**config.mk**
```make
export PLATFORM = asap7
export DESIGN_NAME = line_rasterizer
export DESIGN_NICKNAME = d
export VERILOG_FILES = /design/src/rtl/gpu_pkg.sv /design/src/rtl/line_rasterizer.sv
export SDC_FILE = /design/constraint.sdc
export NUM_CORES = 1
export LEC_CHECK = 0
export BUFFER_PORTS_ARGS = -buffer_cell BUFx4_ASAP7_75t_R
export CAP_MARGIN = 20
export CELL_PAD_IN_SITES_DETAIL_PLACEMENT = 0
export CELL_PAD_IN_SITES_GLOBAL_PLACEMENT = 1
export CORE_MARGIN = 2
export CORE_UTILIZATION = 38
export CORNER = TC
export CTS_CLUSTER_DIAMETER = 20
export DETAILED_ROUTE_END_ITERATION = 12
export GPL_TIMING_DRIVEN = 1
export PLACE_DENSITY = 0.69
export SKIP_LAST_GASP = 1
export SYNTH_ARGS = -nofsm -noshare
export SYNTH_HDL_FRONTEND = slang
export SYNTH_SLANG_ARGS = --single-unit
```
**constraint.sdc**
```tcl
# times in ps, capacitances in fF
create_clock -name I_CLK -period 1170 [get_ports I_CLK]
set_input_delay 58.5 -clock I_CLK [delete_from_list [all_inputs] [get_ports I_CLK]]
set_output_delay 58.5 -clock I_CLK [all_outputs]
set_load 1 [all_outputs]
```
**src/rtl/gpu_pkg.sv**
```systemverilog
// Shared GPU constants, rasterizer state encoding and pixel payload.
package gpu_pkg;

   localparam int unsigned COORD_W  = 10;
   localparam int unsigned COLOR_W  = 16;
   localparam int unsigned SCREEN_W = 640;
   localparam int unsigned SCREEN_H = 400;

   typedef enum logic [1:0] {
      IDLE  = 2'd0,
      SETUP = 2'd1,
      DRAW  = 2'd2
   } rast_state_t;

   typedef struct packed {
      logic [COORD_W-1:0] x;
      logic [COORD_W-1:0] y;
      logic [COLOR_W-1:0] color;
      logic               last;
   } pixel_t;

endpackage

```
**src/rtl/line_rasterizer.sv**
```systemverilog
// Bresenham line rasterizer: one line command in, a clipped (x, y, colour) pixel stream out.
module line_rasterizer
   import gpu_pkg::*;
(
   input  logic               I_CLK,
   input  logic               I_RST,
   input  logic               I_CMD_VALID,
   output logic               O_CMD_READY,
   input  logic [COORD_W-1:0] I_X0,
   input  logic [COORD_W-1:0] I_Y0,
   input  logic [COORD_W-1:0] I_X1,
   input  logic [COORD_W-1:0] I_Y1,
   input  logic [COLOR_W-1:0] I_COLOR,
   output logic               O_PIX_VALID,
   input  logic               I_PIX_READY,
   output logic [COORD_W-1:0] O_PIX_X,
   output logic [COORD_W-1:0] O_PIX_Y,
   output logic [COLOR_W-1:0] O_PIX_COLOR,
   output logic               O_PIX_LAST,
   output logic               O_DONE,
   output logic               O_BUSY
);

   localparam int unsigned DX_W  = COORD_W + 1;
   localparam int unsigned DY_W  = COORD_W + 2;
   localparam int unsigned ERR_W = COORD_W + 3;
   localparam int unsigned E2_W  = COORD_W + 4;

   rast_state_t r_state;
   rast_state_t w_state_nxt;

   logic [COORD_W-1:0]     r_cur_x, r_cur_y, r_x1, r_y1;
   logic [COLOR_W-1:0]     r_color;
   logic [DX_W-1:0]        r_dx;
   logic signed [DY_W-1:0] r_dy;
   logic signed [ERR_W-1:0] r_err;
   logic                   r_sx_neg, r_sy_neg;

   logic                   w_in_bounds, w_at_end, w_step, w_draw;
   logic                   w_step_x, w_step_y;
   logic [DX_W-1:0]        w_dx_abs, w_dy_abs;
   logic signed [DY_W-1:0] w_dy_neg;
   logic signed [E2_W-1:0] w_err_e, w_e2, w_dx_e, w_dy_e, w_err_nxt;
   pixel_t                 w_pix;

   // Setup-time deltas; cur already holds (x0, y0) after the command is latched.
   assign w_dx_abs = (r_x1 >= r_cur_x) ? (DX_W'(r_x1) - DX_W'(r_cur_x))
                                       : (DX_W'(r_cur_x) - DX_W'(r_x1));
   assign w_dy_abs = (r_y1 >= r_cur_y) ? (DX_W'(r_y1) - DX_W'(r_cur_y))
                                       : (DX_W'(r_cur_y) - DX_W'(r_y1));
   assign w_dy_neg = -$signed({1'b0, w_dy_abs});

   assign w_draw      = (r_state == DRAW);
   assign w_in_bounds = (r_cur_x < COORD_W'(SCREEN_W)) && (r_cur_y < COORD_W'(SCREEN_H));
   assign w_at_end    = (r_cur_x == r_x1) && (r_cur_y == r_y1);
   // Clipped pixels advance without waiting for the writer.
   assign w_step      = w_draw && (!w_in_bounds || I_PIX_READY);

   assign w_err_e  = E2_W'(r_err);
   assign w_e2     = w_err_e <<< 1;
   assign w_dx_e   = $signed(E2_W'(r_dx));
   assign w_dy_e   = E2_W'(r_dy);
   assign w_step_x = (w_e2 >= w_dy_e);
   assign w_step_y = (w_e2 <= w_dx_e);

   always_comb begin
      w_err_nxt = w_err_e;
      if (w_step_x) w_err_nxt = w_err_nxt + w_dy_e;
      if (w_step_y) w_err_nxt = w_err_nxt + w_dx_e;
   end

   always_ff @(posedge I_CLK) begin
      if (I_RST) r_state <= IDLE;
      else       r_state <= w_state_nxt;
   end

   always_comb begin
      w_state_nxt = r_state;
      case (r_state)
         IDLE:    if (I_CMD_VALID) w_state_nxt = SETUP;
         SETUP:   w_state_nxt = DRAW;
         DRAW:    if (w_step && w_at_end) w_state_nxt = IDLE;
         default: w_state_nxt = IDLE;
      endcase
   end

   always_ff @(posedge I_CLK) begin
      if (I_RST) begin
         r_cur_x  <= '0;
         r_cur_y  <= '0;
         r_x1     <= '0;
         r_y1     <= '0;
         r_color  <= '0;
         r_dx     <= '0;
         r_dy     <= '0;
         r_err    <= '0;
         r_sx_neg <= 1'b0;
         r_sy_neg <= 1'b0;
      end else begin
         case (r_state)
            IDLE: begin
               if (I_CMD_VALID) begin
                  r_cur_x <= I_X0;
                  r_cur_y <= I_Y0;
                  r_x1    <= I_X1;
                  r_y1    <= I_Y1;
                  r_color <= I_COLOR;
               end
            end
            SETUP: begin
               r_dx     <= w_dx_abs;
               r_dy     <= w_dy_neg;
               r_err    <= $signed({2'b00, w_dx_abs}) + ERR_W'(w_dy_neg);
               r_sx_neg <= !(r_cur_x < r_x1);
               r_sy_neg <= !(r_cur_y < r_y1);
            end
            DRAW: begin
               if (w_step && !w_at_end) begin
                  r_err <= ERR_W'(w_err_nxt);
                  if (w_step_x) r_cur_x <= r_sx_neg ? (r_cur_x - 1'b1) : (r_cur_x + 1'b1);
                  if (w_step_y) r_cur_y <= r_sy_neg ? (r_cur_y - 1'b1) : (r_cur_y + 1'b1);
               end
            end
            default: ;
         endcase
      end
   end

   assign w_pix = '{x: r_cur_x, y: r_cur_y, color: r_color, last: w_draw && w_at_end};

   assign O_CMD_READY = (r_state == IDLE);
   assign O_BUSY      = (r_state != IDLE);
   assign O_PIX_VALID = w_draw && w_in_bounds;
   assign O_PIX_X     = w_pix.x;
   assign O_PIX_Y     = w_pix.y;
   assign O_PIX_COLOR = w_pix.color;
   assign O_PIX_LAST  = w_pix.last;
   assign O_DONE      = w_step && w_at_end;

endmodule

```
Word level (Yosys, flattened, before mapping)
Cells that the tools add are included.
Cells by class
  equality and inequality tests: 9
  reduce and logical (&&, ||, !) cells: 21
  $lt $le $gt $ge: 8
  mux-type cells: 19
  add/subtract/negate cells: 12
Operators by type and width (number)
  $mux 10: 8
  $sub 10x10->11: 4
  $pmux 10 s2: 2
  $mux 13: 3
  $add 13x12->13: 2
  $pmux 13 s2: 1
  $mux 11: 2
  $add 10x1->10 const B: 2
  $eq 10x10->1: 2
  $ge 10x10->1: 2
  $lt 10x10->1: 2
  $sub 10x1->10 const B: 2
  $ge 14x12->1: 1
  $le 14x12->1: 1
  $add 12x12->13: 1
  $neg 11->12: 1
  $lt 10x10->1 const B: 1
  $lt 10x9->1 const B: 1
  $reduce_and 4->1: 2
  $logic_and 1x1->1: 7
  $ne 2x1->1 const B: 3
  $pmux 2 s3: 1
  $reduce_and 2->1: 3
  $reduce_bool 2->1: 3
  7 further kinds: 12
Word-level totals
  input bits: 60
  output and inout bits: 41
  logic and storage cells: 80
  flip-flop bits (word level): 96

Longest topological paths before layout
Gate-level depths: netlist (run 1).
  depth after elaboration: 8
  gate-level depth with buffers: 19
  depth with buffers taken out: 17

Least setup slack after synthesis (run 1)
Ideal clock, no wire load.
  path kind: register -> register
  start: register r_cur_y[1] (netlist: O_PIX_Y[1])
  end: register r_err[11]
  setup time: 19.7 ps
  cell stages (with the launch flop): 20
  arrival time: 598.1 ps
  buffers on the path: 3
  required time: 1150.3 ps
  clock period less this slack: 617.8 ps
  path slack: 552.2 ps
  cell sequence: DFFHQNx1 BUFx4f XNOR2x1 AND4x2 AND4x1 BUFx6f AO21x2 AO21x2 BUFx6f AO21x1 XNOR2x2 FAx1 INVx1 FAx1 OA211x2 OR4x1 AO31x2 AO31x2 AO32x1 OA31x2
On the way
  elaborated cells on any way between the ends: 18
  those cells by class: add/sub (4); order compare (2); eq/ne (2); mux (2); reduce/logical (8)
RTL lines
  start, declared: line line_rasterizer.sv:32  | logic [COORD_W-1:0] r_cur_x, r_cur_y, r_x1, r_y1;
  start signal, assigned: line line_rasterizer.sv:121  | if (w_step_y) r_cur_y <= r_sy_neg ? (r_cur_y - 1'b1) : (r_cur_y + 1'b1);
  $sub 10x10->11 (tied with other cells): line line_rasterizer.sv:50  | : (DX_W'(r_cur_y) - DX_W'(r_y1));
  $mux 11 *: line line_rasterizer.sv:49  | assign w_dy_abs = (r_y1 >= r_cur_y) ? (DX_W'(r_y1) - DX_W'(r_cur_y))
  $neg 11->12 *: line line_rasterizer.sv:51  | assign w_dy_neg = -$signed({1'b0, w_dy_abs});
  via w_dy_neg[1]: line line_rasterizer.sv:42  | logic signed [DY_W-1:0] w_dy_neg;
  $add 12x12->13 *: line line_rasterizer.sv:113  | r_err <= $signed({2'b00, w_dx_abs}) + ERR_W'(w_dy_neg);
  $pmux 13 s2 *: line line_rasterizer.sv:100  | case (r_state)
  end signal, assigned: line line_rasterizer.sv:113
  end signal, assigned: line line_rasterizer.sv:119  | r_err <= ERR_W'(w_err_nxt);
  end, declared: line line_rasterizer.sv:36  | logic signed [ERR_W-1:0] r_err;
Mark *: on every way through the listed nets, which the timed path passes. The rest lies on a longest branch.
A chain may end at the register's enable or synchronous reset.

Final worst setup path (run 1)
  start: register r_cur_y[2] (netlist: O_PIX_Y[2])
  end: register r_err[11]
On the way
  elaborated cells on any way between the ends: 18
  those cells by class: add/sub (4); order compare (2); eq/ne (2); mux (2); reduce/logical (8)
RTL lines (line)
  $ge 10x10->1: line_rasterizer.sv:49
  $mux 11: line_rasterizer.sv:49
  $neg 11->12: line_rasterizer.sv:51
  via w_dy_neg[1]: line_rasterizer.sv:42
  $add 12x12->13: line_rasterizer.sv:113
  $pmux 13 s2: line_rasterizer.sv:100
The timed path passes the listed nets, and every way through them passes these cells.

==> flow_summary.toml, run 1 <==
[clocking]
cts_root_buf = "BUFx4_ASAP7_75t_R"
cts_hold_buffers = 0
cts_tree = "done"
clk_latency_ps = 71
tritoncts.num_buffers = 9
cts.repair_timing.setup_buffer_count = 0
cts.sink_count = 94
clkSlewWorstSetupHoldPaths_ps = 33
cts_max_level = 3
clockBufferDepth = 2
post_cts.resized_instances = 0

[power]
p_per_area_nw_per_um2 = 4700
leakage_nw = 127
peak_supply_drop_mv = 1.35

[setup_path]
cp_data_arrival_time_ps = 757
cpMaxStageDelayCell = "DFFHQNx1_ASAP7_75t_R"
top_cell_family_by_delay_on_the_critical_path = "compound AO/OA/AOI/OAI gates"
critical_path.endpoint_type = "register"
cp_num_buf_inv = 1
slowest_delay_ps = 103
worst_setup_path_start_kind = "register"
r2r_setup_slack_ps = 473
worst_r2r_startpoint = "O_PIX_Y[2]"
critical_path.cell_chain = "XNOR2x2 > AND4x2 > AND4x1 > AOI21x1 > OA21x2 > AND2x2 > AO21x1 > XNOR2x2 > FAx1 > INVx1 > FAx1 > OA211x2 > OR4x1 > AO31x2 > AO221x1 > AO32x1 > OA31x2"
timing.critical_path.depth = 17
critPathRequiredTime_ps = 1230
critical_path_start_end_classification = "register to register"
ff2ff_path_depth = 17
cp_max_fo = 13
crit-reg2reg-capture = "r_err[11]"

[worst_hold_path]
hp-start = "I_COLOR[15]"
timing.hold.worst_endpoint = "O_PIX_COLOR[15]"
timing.hold.worst.class = "input pin to register"
count_of_cells_along_the_worst_hold_path = 2

[synthesis]
synth.top_cell.area_share_pct = 19.8
synthDominantAreaCellType = "DFFHQNx1_ASAP7_75t_R"
number_of_warnings_issued_by_yosys = 1
synthFlopType = "DFFHQNx1_ASAP7_75t_R"
post_synth.cell_area_avg_um2 = 0.120
synth-seq-cells = 94
ys_top_cells_by_area = "DFFHQNx1_ASAP7_75t_R, XNOR2x2_ASAP7_75t_R, OA211x2_ASAP7_75t_R, AO21x1_ASAP7_75t_R, NAND2x1_ASAP7_75t_R"
postSynthNetCount = 1227
synth_cells = 1159
yosysSeqAreaShare_pct = 19.8
netlist_area_um2 = 139
yosysUniqueCellTypes = 46
synth-async-reset-ratio_pct = 0

[detailed_routing]
antenna_violating_nets_post_route = 0
vias = 11040
drc = 0
drtPass1Iterations = 4
routed_wl_um = 3660
route.detailed.wl_per_inst_um = 2.73
detail_routed_via_count_per_cell = 8.24
initialDrtViolationCount = 235

[status]
outcome = "finished clean"

[placement]
portBuffers = 100
dpl_worst_slack_ps = 478
gp_congestion = 0.568
post-dp-hpwl_um = 2760
placement.cell_area_um2 = 147

[cells_and_area]
multi_input_area_um2 = 100
layout_overhead_on_the_synthesized_area_pct = 7.68
finish.utilization_pct = 41.6
layout.filler_cells = 1871
post_route_cells_drive_above_1_share_pct = 44.6
design.final.nets = 1262
ff_latch_area_um2 = 27.4
insertedDiodeCount = 0
design_area_um2 = 149

[run]
drv_cap = 0

[timing]
post-route-period-util_pct = 59.6
count_of_final_max_slew_check_failures = 0
timing_worst_slew_pin_value_ps = 244
final_critical_path_setup_slack_ps = 473
max_freq_mhz = 1430
timing.max_slew.rel_slack_pct = 23.8
timing.setup.tns_ps = 0
setup_repair_after_global_routing_missed_its_margin = "false"
layout_min_cycle_time_ps = 697
setup_violation_total_in_the_final_timing_report = 0
finalClockSkew_ps = 6.04
final.hold.worst_slack_ps = 20.7
final-hold-violation-count = 0

[floorplanning]
die-area_um2 = 534
core_um2 = 359
die_height_um = 23.1
std_cell_rows = 70
initial_core_util_pct = 38.6
floorplan.die.width_um = 23.1
top_ports = 101

[global_route]
grt_pass1_vias = 9862
globalRouteOverflowTotal = 0
track_usage_pct = 8.11
grt_first_pass_wirelength_um = 5530
grt_max_degree = 69
==> worst max path at each step <==
stage                     slack [ps]       start        end
after floorplan                  552  O_PIX_Y[1]  r_err[11]
after global placement           485  O_PIX_Y[2]  r_err[11]
after detailed placement         478  O_PIX_Y[2]  r_err[11]
after CTS                        476  O_PIX_Y[2]  r_err[11]
after global routing             447  O_PIX_Y[2]  r_err[11]
final                            473  O_PIX_Y[2]  r_err[11]
==> synthesized netlist by cell type, drive strengths merged (3+ instances only) <==
library cell    n
DFFHQN         94
AOI21          16
OR2            28
AND3           24
AO32           13
XOR2           18
AND5            4
AOI211         16
NAND2         107
NOR2           23
OR3            29
MAJ            39
OR4            19
AO211           6
AO31            8
NAND3           3
OA21           38
AO221          25
BUF            78
FA              8
OA22            6
AOI22           4
INV           118
AND4           18
AO222           3
XNOR2          88
AO22           10
OAI21          15
AND2           62
OA31            3
AO21          111
OA211         114
OR5             3
==> cells in the final DEF, fill, tap and decap left out, drive strengths merged, types with 24 or more instances in the layout <==
| cell | count |
|---|---|
| OA21 | 38 |
| AND2 | 62 |
| OR2 | 28 |
| MAJ | 39 |
| NAND2 | 107 |
| AO221 | 25 |
| AO21 | 111 |
| DFFHQN | 94 |
| OR3 | 29 |
| BUF | 114 |
| OA211 | 114 |
| INV | 121 |
| AND3 | 24 |
| XNOR2 | 88 |
==> layout make-up <==
cell class / instances / share of cell area, %
Multi-Input combinational cell: 869 / 67.0
Sequential cell: 94 / 18.4
Timing Repair Buffer: 102 / 6.95
Inverter: 118 / 3.49
Tap cell: 140 / 2.73
Clock buffer: 12 / 1.06
Clock inverter: 4 / 0.410
==> worst reg2reg max path, stage by stage (launching register included) <==
cell and delay (ps):
DFFHQNx1_ASAP7_75t_R 103, XNOR2x2_ASAP7_75t_R 53, AND4x2_ASAP7_75t_R 49, AND4x1_ASAP7_75t_R 61
AOI21x1_ASAP7_75t_R 30, OA21x2_ASAP7_75t_R 33, AND2x2_ASAP7_75t_R 25, AO21x1_ASAP7_75t_R 25
XNOR2x2_ASAP7_75t_R 32, FAx1_ASAP7_75t_R 29, INVx1_ASAP7_75t_R 19, FAx1_ASAP7_75t_R 42
OA211x2_ASAP7_75t_R 45, OR4x1_ASAP7_75t_R 24, AO31x2_ASAP7_75t_R 27, AO221x1_ASAP7_75t_R 25
AO32x1_ASAP7_75t_R 35, OA31x2_ASAP7_75t_R 31
==> report_power, final <==
group	leakage, nW	total (mW)	switching [mW]	internal (mW)
logic	104	0.495	0.238	0.257
clock network	2.56	0.0658	0.0381	0.0277
registers	21.2	0.141	0.0264	0.114
total	127	0.702	0.302	0.399
==> flip-flops by register name, indices dropped and copies added, names as in the netlist <==
register,cells
O_PIX_COLOR,16
O_PIX_X,10
O_PIX_Y,10
r_dx,10
r_dy,11
r_err,13
r_state,2
r_sx_neg,1
r_sy_neg,1
r_x1,10
r_y1,10
==> cell families (layout without fill, tap and decap cells) <==
group | after synthesis | count (layout) | synth area share [%]
compound gates | 394 | 394 | 33.8
xor+xnor | 106 | 106 | 12.3
fa+ha+maj | 47 | 47 | 4.87
buf+inv | 196 | 236 | 8.10
flops | 94 | 94 | 19.8
simple gates | 322 | 322 | 21.2
==> layer usage <==
| layer | wire, um | vias up | track usage [%] |
|---|---|---|---|
| M1 | - | 4184 | - |
| M2 | 1490 | 6208 | 18.7 |
| M3 | 1720 | 572 | 15.8 |
| M4 | 357 | 76 | 3.18 |
| M5 | 82 | 0 | 1.70 |
| M6 | 0 | 0 | 0 |
| M7 | 0 | - | 0 |
==> per-stage QoR <==
step	power (mW)	cells
after global placement	0.638	1323
final	0.702	1339
after floorplan	0.583	1159
after CTS	0.703	1339
after global routing	0.729	1339
after detailed placement	0.639	1323
Power figures use the tool's default switching activity.
==> run 2, diff against run 1 <==
--- a/config.mk
+++ b/config.mk
@@ -15,7 +15,7 @@
 export CTS_CLUSTER_DIAMETER = 20
 export DETAILED_ROUTE_END_ITERATION = 12
 export GPL_TIMING_DRIVEN = 1
-export PLACE_DENSITY = 0.69
+export PLACE_DENSITY = 0.72
 export SKIP_LAST_GASP = 1
 export SYNTH_ARGS = -nofsm -noshare
 export SYNTH_HDL_FRONTEND = slang
==> constraint.sdc (replaced) <==
# times in ps, capacitances in fF
create_clock -name I_CLK -period 580 [get_ports I_CLK]
set_input_delay 29 -clock I_CLK [delete_from_list [all_inputs] [get_ports I_CLK]]
set_output_delay 29 -clock I_CLK [all_outputs]
set_load 1 [all_outputs]
==> run 2 against run 1 <==
The flow now finishes with violations (negative setup slack). Routed wire length is 5.0% higher. Register-to-register slack worse by 480 ps. Critical path type unchanged. Die area stayed put.
==> flow_summary.toml, run 2 (same netlist as run 1, synthesis figures left out) <==
[setup_path]
worst_r2r_startpoint = "O_PIX_Y[3]"
cp_max_fo = 4
crit_startpoint = "O_PIX_Y[3]"
critical_path.endpoint_type = "register"
cp_data_arrival_time_ps = 655
critPathRequiredTime_ps = 653
critical_path_start_end_classification = "register to register"
worst_setup_path_start_kind = "register"

[detailed_routing]
drc = 0
initialDrtViolationCount = 385
route.detailed.wl_per_inst_um = 2.51
antenna_violating_nets_post_route = 0
detail_routed_via_count_per_cell = 7.68
vias = 11758
routed_wl_um = 3840
drtPass1Iterations = 4

[cells_and_area]
insertedDiodeCount = 0
layout_overhead_on_the_synthesized_area_pct = 19.3
layout.cells.most_common_list = "BUFx3_ASAP7_75t_R, OA211x2_ASAP7_75t_R, INVx1_ASAP7_75t_R"
layout.filler_cells = 1839
design.final.nets = 1453
design_area_um2 = 165
most_common_cell_after_layout_fill_and_taps_aside = "BUFx3_ASAP7_75t_R"
largest_register_ff_count = 16
finish.cell_count_without_fillers = 1530
post_route_cells_drive_above_1_share_pct = 52.4

[power]
switchingPower_mw = 0.641
pwr-share-seq_pct = 16.8
p_per_area_nw_per_um2 = 9170
leakage_nw = 151
internal_power_mw = 0.875
comb_power_share_pct = 75.3
peak_supply_drop_mv = 2.90
switching_power_as_a_share_of_total_power_pct = 42.3
pwr-share-clk_pct = 7.9

[global_route]
grt_max_degree = 69
globalRouteOverflowTotal = 0
grt_pass1_vias = 10781
track_usage_pct = 8.49
grt_first_pass_wirelength_um = 5810

[placement]
dpl.cell_count = 1463
gp_congestion = 0.584
placement.cell_area_um2 = 159
post-dp-hpwl_um = 2920
dpl_worst_slack_ps = -12.6
portBuffers = 100

[timing]
layout_min_cycle_time_ps = 582
max_freq_mhz = 1720
setup_repair_after_global_routing_missed_its_margin = "true"
final-hold-violation-count = 0
timing.max_slew.rel_slack_pct = 26.1
final_critical_path_setup_slack_ps = -1.99
setup_violation_total_in_the_final_timing_report = 3
finalClockSkew_ps = 6.45
timing.setup.tns_ps = -4.80
timing_worst_slew_pin_value_ps = 237
count_of_final_max_slew_check_failures = 0
post-route-period-util_pct = 100

[clocking]
tritoncts.num_buffers = 9
cts_max_level = 3
clockBufferDepth = 2
cts_root_buf = "BUFx4_ASAP7_75t_R"
cts.sink_count = 94
clkSlewWorstSetupHoldPaths_ps = 34
clk_latency_ps = 72
cts_tree = "done"

[floorplanning]
die-area_um2 = 534
initial_core_util_pct = 38.6
std_cell_rows = 70
die_height_um = 23.1
top_ports = 101
core_um2 = 359
floorplan.die.width_um = 23.1

[worst_hold_path]
timing.hold.worst.class = "input pin to register"
hp-start = "I_Y0[3]"

[status]
outcome = "finished, violations left"
failing_checks = "negative setup slack"

[run]
drv_cap = 0
==> run 2: metal layers <==
metal	vias to the layer above	share of wire, %	routed length [um]	GRT usage, %
M7	-	0	0	0
M6	0	0	0	0
M5	2	1.9	74	1.45
M4	71	8.3	318	2.61
M3	582	51	1950	18.1
M2	6541	39	1500	18.6
M1	4562	-	-	-
==> run 2: critical path: stages, from the launching register on <==
cell                  delay (ps)
DFFHQNx1_ASAP7_75t_R          62
XNOR2x2_ASAP7_75t_R           35
AND4x2_ASAP7_75t_R            37
AND4x2_ASAP7_75t_R            44
AOI21x1_ASAP7_75t_R           16
OA21x2_ASAP7_75t_R            23
AND2x2_ASAP7_75t_R            20
AO21x1_ASAP7_75t_R            26
XNOR2x2_ASAP7_75t_R           35
FAx1_ASAP7_75t_R              22
INVx1_ASAP7_75t_R             20
FAx1_ASAP7_75t_R              31
OA211x2_ASAP7_75t_R           46
OR4x1_ASAP7_75t_R             43
AO31x2_ASAP7_75t_R            25
AO221x1_ASAP7_75t_R           28
AO32x1_ASAP7_75t_R            39
OA31x2_ASAP7_75t_R            27
==> run 2: power by group through the flow <==
| stage | clock network (mW) | logic (mW) | registers [mW] |
|---|---|---|---|
| 5_1_grt | 0.127 | 1.19 | 0.257 |
| 3_3_place_gp | 0 | 1.12 | 0.263 |
| 2_1_floorplan | 0 | 0.917 | 0.260 |
| 6_report | 0.120 | 1.14 | 0.255 |
| 4_1_cts | 0.121 | 1.14 | 0.255 |
| 3_5_place_dp | 0 | 1.12 | 0.263 |
==> run 2: path summary, 6_finish.rpt <==
path              cells past startpoint  slack [ps]    endpoint
setup reg to reg                     17          -2   r_err[11]
hold reg to reg                       2          81  O_PIX_X[4]
setup / recovery                     17          -2   r_err[11]
hold / removal                        4           3  O_PIX_Y[3]
==> run 2: final cells by class <==
cell class,count,area (um2),area share [%]
well taps,140,4.08,2.47
clock buffers,10,1.04,0.626
inverters,118,5.23,3.16
repair buffers,293,26.5,16.0
clock inverters,6,1.06,0.644
multi-input cells,869,100,60.5
flip-flops and latches,94,27.4,16.6
==> run 2: repair_timing <==
item | CTS | global route
pin swaps | 5 | 7
hold buffers | 39 | 4
setup buffers | 6 | 2
endpoints found under the hold margin | 39 | 4
endpoints found under the setup margin | 5 | 6
gates resized for setup | 2 | 0
==> run 2: metrics by stage <==
step / hold WS (ps) / util [%] / power, mW
after global placement: 72.2 / 44.4 / 1.38
after floorplan: 48.4 / - / 1.18
after global routing: 0.188 / 46.0 / 1.57
final: 3.48 / 46.0 / 1.52
after detailed placement: 72.4 / 44.4 / 1.38
after CTS: 0.267 / 45.9 / 1.51
==> run 3, diff against run 2 <==
==> constraint.sdc (replaced) <==
# times in ps, capacitances in fF
create_clock -name I_CLK -period 470 [get_ports I_CLK]
set_input_delay 23.5 -clock I_CLK [delete_from_list [all_inputs] [get_ports I_CLK]]
set_output_delay 23.5 -clock I_CLK [all_outputs]
set_load 1 [all_outputs]
==> run 3 against run 2 <==
The flow still finishes with violations (negative setup slack). Clock power up 28%. Critical path depth unchanged. Sequential power increased by 21%. First-iteration DRC count decreased by 14%. Via count up 8.6%. Maximum frequency is 0.90% higher. Count of clock-buffer cells in the layout did not move. Critical endpoint unchanged. Largest power group unchanged.
==> flow_summary.toml, run 3 (same netlist as run 1, synthesis figures left out) <==
[timing]
timing_worst_slew_pin_value_ps = 234
max_freq_mhz = 1730
timing.setup.tns_ps = -992
setup_repair_after_global_routing_missed_its_margin = "true"
setup_violation_total_in_the_final_timing_report = 15
final.hold.worst_slack_ps = 7.12
final-hold-violation-count = 0
layout_min_cycle_time_ps = 577
final_critical_path_setup_slack_ps = -107
count_of_final_max_slew_check_failures = 0
post-route-period-util_pct = 123
finalClockSkew_ps = 5.81
timing.max_slew.rel_slack_pct = 26.9

[status]
failing_checks = "negative setup slack"
outcome = "finished, violations left"

[detailed_routing]
wirelength_m2_um = 1540
drtPass1Iterations = 4
antenna_violating_nets_post_route = 0
routed_wl_um = 4020
vias = 12770
initialDrtViolationCount = 332
m3_wire_len_um = 2000
m4_routed_wl_um = 389
route.detailed.wl_per_inst_um = 2.29
drc = 0
detail_routed_via_count_per_cell = 7.28

[cells_and_area]
insertedDiodeCount = 0
multi_input_area_um2 = 100
layout.cells.most_common_list = "BUFx3_ASAP7_75t_R, OA211x2_ASAP7_75t_R, INVx1_ASAP7_75t_R"
post_route_cells_drive_above_1_share_pct = 59.6
most_common_cell_after_layout_fill_and_taps_aside = "BUFx3_ASAP7_75t_R"
layout.filler_cells = 1878
layout_overhead_on_the_synthesized_area_pct = 34.0
largest_register_ff_count = 16
ff_latch_area_um2 = 27.4
finish.cell_count_without_fillers = 1755
design.final.nets = 1678
design_area_um2 = 186

[global_route]
grt_first_pass_wirelength_um = 6120
globalRouteOverflowTotal = 0
track_usage_pct = 8.90
grt_pass1_vias = 11766
grt_max_degree = 69

[floorplanning]
top_ports = 101
core_um2 = 359
die-area_um2 = 534
floorplan.die.width_um = 23.1
die_height_um = 23.1
initial_core_util_pct = 38.6
std_cell_rows = 70

[setup_path]
cp_max_fo = 4
critPathRequiredTime_ps = 531
critical_path.endpoint_type = "register"
r2r_setup_slack_ps = -107
cp_data_arrival_time_ps = 638
critical_path_start_end_classification = "register to register"
crit_startpoint = "O_PIX_Y[4]"
worst_setup_path_start_kind = "register"
worst_r2r_startpoint = "O_PIX_Y[4]"

[worst_hold_path]
hp-start = "I_CMD_VALID"
timing.hold.worst.class = "input pin to register"

[power]
switchingPower_mw = 0.849
leakage_nw = 180
p_per_area_nw_per_um2 = 11600
comb_power_share_pct = 78.5
pwr-share-clk_pct = 7.1
pwr-share-seq_pct = 14.4
internal_power_mw = 1.30
switching_power_as_a_share_of_total_power_pct = 39.5
peak_supply_drop_mv = 4.06

[placement]
portBuffers = 100
placement.cell_area_um2 = 172
dpl.cell_count = 1602
gp_congestion = 0.580
post-dp-hpwl_um = 3060

[clocking]
clkSlewWorstSetupHoldPaths_ps = 34
clk_latency_ps = 73
cts_tree = "done"
cts.sink_count = 94
tritoncts.num_buffers = 9
cts_max_level = 3
clockBufferDepth = 2
cts_root_buf = "BUFx4_ASAP7_75t_R"

[run]
drv_cap = 0
-- run 3: cell types whose count changed in the layout (fill, tap and decap cells not counted), sizes merged --
cell / delta
INV: -2
BUF: +224
CKINVDC: +2
OA21: +1
-- run 3: area by class of cell --
class	count	area share, %
multi-input combinational	870	54.1
timing repair buffer	517	24.7
sequential	94	14.8
inverter	118	2.85
tap	140	2.20
clock inverter	6	0.847
clock buffer	10	0.557
-- run 3: through the flow --
| stage | power, mW | setup WS (ps) | util (%) |
|---|---|---|---|
| after floorplan | 1.46 | -144 | - |
| after global placement | 1.92 | -109 | 47.9 |
| after detailed placement | 1.93 | -114 | 47.9 |
| after CTS | 2.13 | -105 | 51.3 |
| after global routing | 2.23 | -119 | 51.7 |
| final | 2.15 | -107 | 51.7 |
-- run 3: power groups by stage --
stage          Combinational [mW]  Clock [mW]  Sequential, mW
2_1_floorplan                1.14           0           0.321
3_5_place_dp                 1.61           0           0.320
4_1_cts                      1.67       0.154           0.309
5_1_grt                      1.76       0.160           0.311
3_3_place_gp                 1.60           0           0.319
6_report                     1.69       0.153           0.309
-- run 3: worst max-delay path: stages (launching register included) --
cell and delay (ps):
DFFHQNx1_ASAP7_75t_R 61, XNOR2x2_ASAP7_75t_R 38, AND4x1_ASAP7_75t_R 37, AND4x2_ASAP7_75t_R 43, AOI21x1_ASAP7_75t_R 16, OA21x2_ASAP7_75t_R 22
AND2x2_ASAP7_75t_R 19, AO21x1_ASAP7_75t_R 24, XNOR2x2_ASAP7_75t_R 30, FAx1_ASAP7_75t_R 27, INVx1_ASAP7_75t_R 20, FAx1_ASAP7_75t_R 40
OA211x2_ASAP7_75t_R 42, OR4x1_ASAP7_75t_R 23, AO31x2_ASAP7_75t_R 27, AO31x2_ASAP7_75t_R 25, AO32x1_ASAP7_75t_R 34, OA31x2_ASAP7_75t_R 34
-- run 3: per-layer routing --
layer	share of wire, %	GRT usage [%]
M2	38	19.3
M3	50	18.7
M4	9.7	3.07
M5	2.3	1.78
M6	0	0
M7	0	0
-- run 3: timing repair --
action / CTS / global route
setup endpoints to repair: 17 / 27
cloned: 1 / 1
hold endpoints to repair: 57 / 2
hold buffers: 101 / 2
setup buffers: 22 / 15
pin swaps: 48 / 25
gates resized for setup: 13 / 8
-- run 3: path summary, 6_finish.rpt --
path	endpoint	cells past startpoint
setup / recovery	r_err[11]	17
hold / removal	r_state[0]	2
setup reg to reg	r_err[11]	17
hold reg to reg	r_err[5]	2
